File: config.mk
export PLATFORM = asap7
export DESIGN_NAME = button_conditioner_flat
export DESIGN_NICKNAME = d
export VERILOG_FILES = /design/src/rtl/button_conditioner_if.sv /design/src/rtl/button_conditioner.sv /design/src/flat_wrapper.sv
export SDC_FILE = /design/constraint.sdc
export NUM_CORES = 1
export LEC_CHECK = 0
export ABC_AREA = 1
export BUFFER_PORTS_ARGS = -buffer_cell BUFx2_ASAP7_75t_R
export CAP_MARGIN = 20
export CORE_MARGIN = 1
export CORE_UTILIZATION = 50
export CORNER = BC
export DETAILED_ROUTE_END_ITERATION = 12
export HOLD_SLACK_MARGIN = 6.0
export PLACE_DENSITY = 0.75
export SLEW_MARGIN = 15
export SYNTH_ARGS = -nofsm -noshare
export SYNTH_HDL_FRONTEND = slang
export SYNTH_SLANG_ARGS = --single-unit
File: constraint.sdc
# times in ps, capacitances in fF
create_clock -name clk -period 396 [get_ports clk]
set_input_delay 39.6 -clock clk [delete_from_list [all_inputs] [get_ports clk]]
set_output_delay 39.6 -clock clk [all_outputs]
set_load 2 [all_outputs]
File: src/rtl/button_conditioner_if.sv
// Button-side bundle of the conditioner: raw levels and repeat enable in,
// debounced levels and command pulses out.
interface button_conditioner_if #(
    parameter int N_BTN = 4
) ();
    logic [N_BTN-1:0] btn_raw;
    logic             repeat_en;
    logic [N_BTN-1:0] level;
    logic [N_BTN-1:0] pulse;

    modport master (
        output btn_raw,
        output repeat_en,
        input  level,
        input  pulse
    );

    modport slave (
        input  btn_raw,
        input  repeat_en,
        output level,
        output pulse
    );
endinterface

File: src/rtl/button_conditioner.sv
// Per-button synchronizer, debouncer and press/auto-repeat pulse generator
// feeding the set inputs of the countdown clock core.
module button_conditioner #(
    parameter int N_BTN           = 4,
    parameter int DEBOUNCE_CYCLES = 1250000,
    parameter int REPEAT_DELAY    = 62500000,
    parameter int REPEAT_PERIOD   = 12500000
) (
    input  logic                 clk,
    input  logic                 rst,
    button_conditioner_if.slave  bus
);
    localparam int DW   = $clog2(DEBOUNCE_CYCLES);
    localparam int RMAX = (REPEAT_DELAY > REPEAT_PERIOD) ? REPEAT_DELAY : REPEAT_PERIOD;
    localparam int RW   = $clog2(RMAX);

    localparam logic [DW-1:0] DB_LAST     = DW'(DEBOUNCE_CYCLES - 1);
    localparam logic [RW-1:0] DELAY_LAST  = RW'(REPEAT_DELAY - 1);
    localparam logic [RW-1:0] PERIOD_LAST = RW'(REPEAT_PERIOD - 1);

    typedef enum logic [1:0] {
        IDLE   = 2'd0,
        HOLD   = 2'd1,
        REPEAT = 2'd2
    } state_t;

    logic [N_BTN-1:0] sync1_r;
    logic [N_BTN-1:0] sync2_r;
    logic [N_BTN-1:0] level_s;
    logic [N_BTN-1:0] pulse_s;

    // Two-flop synchronizer for the asynchronous button levels
    always_ff @(posedge clk or posedge rst) begin
        if (rst) begin
            sync1_r <= {N_BTN{1'b0}};
            sync2_r <= {N_BTN{1'b0}};
        end else begin
            sync1_r <= bus.btn_raw;
            sync2_r <= sync1_r;
        end
    end

    for (genvar g = 0; g < N_BTN; g++) begin : g_ch
        logic [DW-1:0] dcnt_r;
        logic          level_r;
        state_t        state_r;
        state_t        state_s;
        logic [RW-1:0] rcnt_r;
        logic [RW-1:0] rcnt_s;
        logic          pulse_r;
        logic          fire_s;

        // Debounce: accept a new level only after DEBOUNCE_CYCLES disagreeing samples in a row
        always_ff @(posedge clk or posedge rst) begin
            if (rst) begin
                dcnt_r  <= {DW{1'b0}};
                level_r <= 1'b0;
            end else if (sync2_r[g] == level_r) begin
                dcnt_r  <= {DW{1'b0}};
            end else if (dcnt_r == DB_LAST) begin
                level_r <= sync2_r[g];
                dcnt_r  <= {DW{1'b0}};
            end else begin
                dcnt_r  <= dcnt_r + DW'(1);
            end
        end

        // Press/repeat decision; rcnt counts only enabled cycles since the last pulse
        always_comb begin
            state_s = state_r;
            rcnt_s  = rcnt_r;
            fire_s  = 1'b0;
            case (state_r)
                IDLE: begin
                    if (level_r) begin
                        fire_s  = 1'b1;
                        rcnt_s  = {RW{1'b0}};
                        state_s = HOLD;
                    end else begin
                        rcnt_s  = {RW{1'b0}};
                    end
                end
                HOLD: begin
                    if (!level_r) begin
                        state_s = IDLE;
                    end else if (bus.repeat_en && (rcnt_r == DELAY_LAST)) begin
                        fire_s  = 1'b1;
                        rcnt_s  = {RW{1'b0}};
                        state_s = REPEAT;
                    end else if (bus.repeat_en) begin
                        rcnt_s  = rcnt_r + RW'(1);
                    end else begin
                        rcnt_s  = rcnt_r;
                    end
                end
                REPEAT: begin
                    if (!level_r) begin
                        state_s = IDLE;
                    end else if (!bus.repeat_en) begin
                        rcnt_s  = {RW{1'b0}};
                        state_s = HOLD;
                    end else if (rcnt_r == PERIOD_LAST) begin
                        fire_s  = 1'b1;
                        rcnt_s  = {RW{1'b0}};
                    end else begin
                        rcnt_s  = rcnt_r + RW'(1);
                    end
                end
                default: begin
                    state_s = IDLE;
                    rcnt_s  = {RW{1'b0}};
                end
            endcase
        end

        // Channel state, repeat counter and registered pulse
        always_ff @(posedge clk or posedge rst) begin
            if (rst) begin
                state_r <= IDLE;
                rcnt_r  <= {RW{1'b0}};
                pulse_r <= 1'b0;
            end else begin
                state_r <= state_s;
                rcnt_r  <= rcnt_s;
                pulse_r <= fire_s;
            end
        end

        assign level_s[g] = level_r;
        assign pulse_s[g] = pulse_r;
    end

    assign bus.level = level_s;
    assign bus.pulse = pulse_s;
endmodule
File: src/flat_wrapper.sv
// flat-port wrapper written by rule: the top's interface ports become plain ports
module button_conditioner_flat 
#(
    parameter int N_BTN           = 4,
    parameter int DEBOUNCE_CYCLES = 1250000,
    parameter int REPEAT_DELAY    = 62500000,
    parameter int REPEAT_PERIOD   = 12500000
)
  (clk, rst, bus_btn_raw, bus_repeat_en, bus_level, bus_pulse);
  button_conditioner_if #(.N_BTN(N_BTN)) bus_i ();
  input  logic clk;
  input  logic rst;
  input wire logic [$bits(bus_i.btn_raw)-1:0] bus_btn_raw;
  input wire logic [$bits(bus_i.repeat_en)-1:0] bus_repeat_en;
  output wire logic [$bits(bus_i.level)-1:0] bus_level;
  output wire logic [$bits(bus_i.pulse)-1:0] bus_pulse;
  assign bus_i.btn_raw = bus_btn_raw;
  assign bus_i.repeat_en = bus_repeat_en;
  assign bus_level = bus_i.level;
  assign bus_pulse = bus_i.pulse;
  button_conditioner #(.N_BTN(N_BTN), .DEBOUNCE_CYCLES(DEBOUNCE_CYCLES), .REPEAT_DELAY(REPEAT_DELAY), .REPEAT_PERIOD(REPEAT_PERIOD)) u_core (.clk(clk), .rst(rst), .bus(bus_i));
endmodule
==> impl_metrics.toml, run 1 <==
[floorplan]
dieArea_um2 = 485
die_x_um = 22.0
core-area_um2 = 394
rows = 73
start_util_pct = 50.9
fp.dieH_um = 22.0
io_pins = 15

[cts]
cts_max_level = 1
cts_tree = "done"
cts_root_buffer = "BUFx4"
cts_inserted_buffers = 27
cts_sinks = 212
cts.clk_slew.worst_paths_ps = 12
clockBufferDepth = 3
clock_latency_ps = 75
cts_setup_buffers = 0

[yosys]
avgSynthCellArea_um2 = 0.135
synthTopCellsByArea = "DFFASRHQNx1 40%, NOR2x1 11%, NAND2x1 8.4%"
ys_ff_latch = 212
synth_top_cell_by_area = "DFFASRHQNx1"
netlist-cell-type-count = 37
synth.top_cell.area_share_pct = 40.1
syn_inst = 1486
ys_warn_count = 1
synthesis.area_um2 = 200
synth_seq_area_share_pct = 40.1

[power_and_ir_drop]
power_frac_clock_pct = 59.0
p_switching_w = 0.000349
max-vdd-ir-drop_uv = 2910
leakagePower_nw = 103
comb_power_share_pct = 5.1
pwr-share-seq_pct = 35.9
internal_power_w = 0.000927
p_per_area_nw_per_um2 = 5770
switching_share_pct = 27.3

[final_layout]
nets = 1739
final_common_cell = "NOR2x1"
n_antenna_cell = 0
num-fill-cells = 2084
layout_common_cells = "257 x NOR2x1, 212 x DFFASRHQNx1, 212 x TIEHIx1, 208 x INVx1, 193 x NAND2x1"
postLayoutCoreUtil_pct = 56.2
fin_area_um2 = 221
areaGrowthSynthToFinish_pct = 10.4
drive_gt1_share_pct = 18.6

[timing]
rsz0062_at_grt = "no"
setup_ws_ps = 119
setup_viol = 0
finalHoldViolations = 0
finClkSkew_ps = 6.09
relSlewSlack_pct = 39.5
tightest_slew_ps = 194
final.setup.tns_ps = 0
max_freq_mhz = 3610
slew_viol_final = 0
final_period_minus_worst_setup_slack_ps = 277
timing.final.crit_share_pct = 70.0

[placed_design]
place_hpwl_mm = 2.31
gp_congestion = 0.542
port_buffers = 14
place_area_um2 = 213
pre_cts_ws_ps = 112

[route]
wl_per_cell_um = 1.64
drc = 0
wl_mm = 3.11
drtAntennaViolNets = 0
drt_iter0_markers = 211
viasPerCell = 6.51
vias = 12348
drtPass1Iterations = 3

[global_route]
grt_start_max_net_pins = 105
grt_busiest_layer = "M2"
grtUsageTotal_pct = 7.99
m3_usage_pct = 16.9
grt_pass1_vias = 11713
use_m2_pct = 19.2
grt_pass1_wl_mm = 5.34
m4_usage_pct = 1.47
grt_overflow = 0

[worst_setup_path]
crit_arrival_ps = 335
reg2reg_depth = 8
r2r-end = "u_core.g_ch[0].rcnt_r[3]"
worstSetupStartpointType = "register"
crit_fanout = 16
critPathKind = "reg -> reg"
critPathRequiredTime_ps = 454
worstSetupEndpointType = "register"
reg2reg_from = "u_core.g_ch[0].state_r[0]"
r2r_slack_ps = 119

[worst_hold_path]
worstHoldStart = "bus_btn_raw[2]"
hold_class = "in -> reg"
holdPathEnd = "u_core.sync1_r[2]"
whs_path_depth = 5

[run]
cap_violations = 0

[status]
status = "finished, final reports clean"
==> critical path, stage by stage (launching register included) <==
cell         delay [ps]
DFFASRHQNx1          61
INVx2                13
NAND2x1              17
NAND2x1              21
NAND2x2              38
INVx2                40
OR4x1                36
XNOR2x2              22
NOR2x2                7
==> what timing repair did <==
action | CTS | global route
setup endpoints to repair | 0 | 0
gates resized for setup | 0 | 0
hold buffers | 18 | 0
hold endpoints to repair | 5 | 0
==> routing by layer <==
layer  routed length, um  vias to the layer above  share of wire [%]
M5                    65                        0                2.1
M4                   185                       47                6.0
M1                     -                     4933                  -
M2                  1260                     6963                 40
M3                  1600                      405                 52
M7                     0                        -                  0
M6                     0                        0                  0
==> Yosys cell counts <==
cell type and n:
NOR3x1 29, NAND2x2 13, AO21x1 14, AND2x4 1, TIEHIx1 1, INVx1 209
AND5x1 1, OR4x2 1, XOR2x2 34, OR3x1 2, AOI211x1 10, BUFx6f 1
NOR3x2 3, OR4x1 23, OA21x2 27, INVx2 14, NAND3x2 2, OA211x2 4
INVx3 1, NAND2x1 193, BUFx2 14, DFFASRHQNx1 212, NOR2x1 257, NOR2x2 40
AND4x1 19, NAND3x1 31, BUFx3 11, XNOR2x2 16, INVx4 1, OR5x1 1
AOI21x1 49, OR2x2 5, AND2x2 80, OAI21x1 76, BUFx4f 2, BUFx12f 2
AND3x1 87
==> worst max path at each step <==
| stage | start | end | slack (ps) | cells past startpoint |
|---|---|---|---|---|
| floorplan | rst | u_core.g_ch[0].dcnt_r[0] | 160 | 1 |
| global placement | bus_repeat_en | u_core.g_ch[0].rcnt_r[3] | 115 | 8 |
| detailed placement | bus_repeat_en | u_core.g_ch[0].rcnt_r[3] | 112 | 8 |
| CTS | u_core.g_ch[0].state_r[0] | u_core.g_ch[0].rcnt_r[3] | 121 | 8 |
| global route | u_core.g_ch[1].state_r[0] | u_core.g_ch[1].rcnt_r[8] | 110 | 7 |
| finish | u_core.g_ch[0].state_r[0] | u_core.g_ch[0].rcnt_r[3] | 119 | 8 |
==> final cells by class <==
class / instances / area (um^2) / area share, %
tie cells: 212 / 9.27 / 4.19
well taps: 146 / 4.26 / 1.93
clock buffers: 45 / 7.16 / 3.24
repair buffers: 36 / 2.80 / 1.27
inverters: 225 / 10.2 / 4.60
flip-flops and latches: 212 / 80.4 / 36.3
clock inverters: 2 / 0.146 / 0.0659
multi-input cells: 1018 / 107 / 48.4
==> sequential cells by signal, indices dropped and copies added, names as in the netlist <==
name	cells
u_core.g_ch.level_r	4
u_core.sync1_r	4
u_core.g_ch.state_r	8
u_core.g_ch.rcnt_r	104
u_core.sync2_r	4
u_core.g_ch.dcnt_r	84
u_core.g_ch.pulse_r	4
==> cell families (layout without fill, tap and decap cells) <==
kind of cell | after synthesis | after routing | share of synthesized area, %
compound gates | 180 | 180 | 10.4
xor+xnor | 50 | 50 | 4.00
buf+inv | 255 | 308 | 6.49
flops | 212 | 212 | 40.1
other cells | 1 | 212 | 0.0218
simple gates | 788 | 788 | 39.0
==> metrics by stage <==
step | power, W | cells | hold slack [ps]
3_5_place_dp | 0.000529 | 1831 | 31.6
6_report | 0.00128 | 1896 | 11.7
2_1_floorplan | 0.000521 | 1697 | 29.6
5_1_grt | 0.00132 | 1896 | 6.45
3_3_place_gp | 0.000528 | 1831 | 31.6
4_1_cts | 0.00129 | 1896 | 7.10
==> power groups by stage <==
stage	sequential [W]	clock, W	combinational (W)
after floorplan	0.000468	0	0.0000526
after global placement	0.000468	0	0.0000599
after detailed placement	0.000468	0	0.0000603
after CTS	0.000458	0.000766	0.0000642
after global routing	0.000458	0.000795	0.0000697
final	0.000458	0.000753	0.0000645
(Power assumes the default switching activity.)
==> run 2: changes to the inputs <==
clock period = 240 ps   (was 396 ps; I/O delays follow)
==> impl_metrics.toml, run 2 (synthesis gave the netlist of run 1 again) <==
[status]
status = "finished, final reports clean"

[power_and_ir_drop]
max-vdd-ir-drop_uv = 3830
leakagePower_nw = 109
power.total_w = 0.00201
p_per_area_nw_per_um2 = 8930

[placed_design]
place_area_um2 = 216
port_buffers = 14
dp.cells = 1872
place_hpwl_mm = 2.37
gp_congestion = 0.556

[route]
drc = 0
drtPass1Iterations = 4
viasPerCell = 6.49
drt_iter0_markers = 273
dr_wl_m3_mm = 1.66
vias = 12623
maxUsedRoutingLayer = "M5"
drtAntennaViolNets = 0
wl_per_cell_um = 1.63
wl_m2_mm = 1.27
wl_m4_um = 180
wl_mm = 3.17

[timing]
tightest_slew_ps = 184
max_freq_mhz = 4360
timing.final.crit_share_pct = 95.5
finalHoldViolations = 0
setup_viol = 0
relSlewSlack_pct = 42.5
final.setup.tns_ps = 0
slew_viol_final = 0
final_period_minus_worst_setup_slack_ps = 229
finClkSkew_ps = 5.73
rsz0062_at_grt = "no"

[floorplan]
io_pins = 15
rows = 73
dieArea_um2 = 485
fp.dieH_um = 22.0
core-area_um2 = 394
die_x_um = 22.0
start_util_pct = 50.9

[worst_setup_path]
reg2reg_from = "u_core.g_ch[1].state_r[0]"
worstPathCellList = "INVx1, NAND2x1, NAND2x1, NAND2x2, BUFx3, AND3x1, INVx1, OAI21x1, OAI21x1, NOR2x1"
worstSetupEndpointType = "register"
critPathRequiredTime_ps = 299
cp-endpoint = "u_core.g_ch[1].rcnt_r[3]"
r2r_slack_ps = 11
r2r-end = "u_core.g_ch[1].rcnt_r[3]"
reg2reg_depth = 10
crit_arrival_ps = 288
critPathKind = "reg -> reg"
crit_start = "u_core.g_ch[1].state_r[0]"
slowest_stage = "DFFASRHQNx1"
worstSetupStartpointType = "register"
max_stage_delay_ps = 51
crit_fanout = 7

[cts]
cts_max_level = 1
cts_sinks = 212
cts.clk_slew.worst_paths_ps = 12
clock_latency_ps = 74
cts_tree = "done"
cts_root_buffer = "BUFx4"
clockBufferDepth = 3
cts_inserted_buffers = 26

[global_route]
grt_start_max_net_pins = 55
grt_pass1_vias = 12029
grt_pass1_wl_mm = 5.36
grt_overflow = 0
grtUsageTotal_pct = 8.06

[run]
cap_violations = 0

[final_layout]
nets = 1790
fin_area_um2 = 225
layout_common_cells = "257 x NOR2x1, 212 x DFFASRHQNx1, 212 x TIEHIx1, 208 x INVx1, 193 x NAND2x1"
areaGrowthSynthToFinish_pct = 12.2
regMostFlops = "u_core.g_ch.rcnt_r"
fin_cells = 1946
largest_register_ffs = 104
drive_gt1_share_pct = 20.9
n_antenna_cell = 0
reg.largest.list = "u_core.g_ch.rcnt_r x104, u_core.g_ch.dcnt_r x84, u_core.g_ch.state_r x8"
final_common_cell = "NOR2x1"
postLayoutCoreUtil_pct = 57.1

[worst_hold_path]
hold_class = "in -> reg"
## run 2: final cells by class
| class | instances | area, um^2 |
|---|---|---|
| Tap cell | 146 | 4.26 |
| Clock buffer | 44 | 6.37 |
| Multi-Input combinational cell | 1018 | 107 |
| Timing Repair Buffer | 88 | 7.36 |
| Inverter | 225 | 10.2 |
| Clock inverter | 1 | 0.102 |
| Sequential cell | 212 | 80.4 |
| Tie cell | 212 | 9.27 |
| Fill cell | 2012 | 169 |
## run 2: metrics by stage
step	hold WS [ps]	setup WS, ps
after global placement	25.1	18.4
after detailed placement	25.1	14.6
after floorplan	14.0	5.98
after global routing	7.60	1.15
final	10.9	10.8
after CTS	6.90	11.2
## run 2: how the worst min path moves through the flow
stage / start / depth (start not counted) / to
global placement: bus_btn_raw[0] / 1 / u_core.sync1_r[0]
detailed placement: bus_btn_raw[3] / 1 / u_core.sync1_r[3]
floorplan: bus_btn_raw[0] / 0 / u_core.sync1_r[0]
CTS: bus_repeat_en / 5 / u_core.g_ch[3].state_r[0]
global route: bus_repeat_en / 5 / u_core.g_ch[3].state_r[0]
finish: bus_repeat_en / 5 / u_core.g_ch[3].state_r[0]
## run 2: worst max-delay path, delay by kind of cell (launching register included)
| family | cells | cell delay (ps) |
|---|---|---|
| AOI/OAI and AO/OA | 2 | 23 |
| buffers and inverters | 3 | 49 |
| DFF | 1 | 51 |
| and+or+nand+nor | 5 | 89 |
## run 2: repair_timing
action / 4_1_cts / 5_1_grt
setup buffers: 0 / 0
hold endpoints to repair: 63 / 0
gates resized for setup: 0 / 0
hold buffers: 29 / 0
## run 2: metal layers
metal  vias up  global-route usage (%)
M7           -                       0
M6           0                       0
M5           0                    1.27
M4          59                    1.40
M3         378                    17.5
M2        7152                    19.0
M1        5034                       -
## run 2: where the power goes
| group | leakage [nW] | total [W] | switching [W] | internal [W] |
|---|---|---|---|---|
| combinational | 81.9 | 0.000115 | 0.0000867 | 0.0000278 |
| sequential | 21.3 | 0.000755 | 0.00000696 | 0.000749 |
| clock | 5.40 | 0.00114 | 0.000480 | 0.000659 |
| total | 109 | 0.00201 | 0.000574 | 0.00144 |
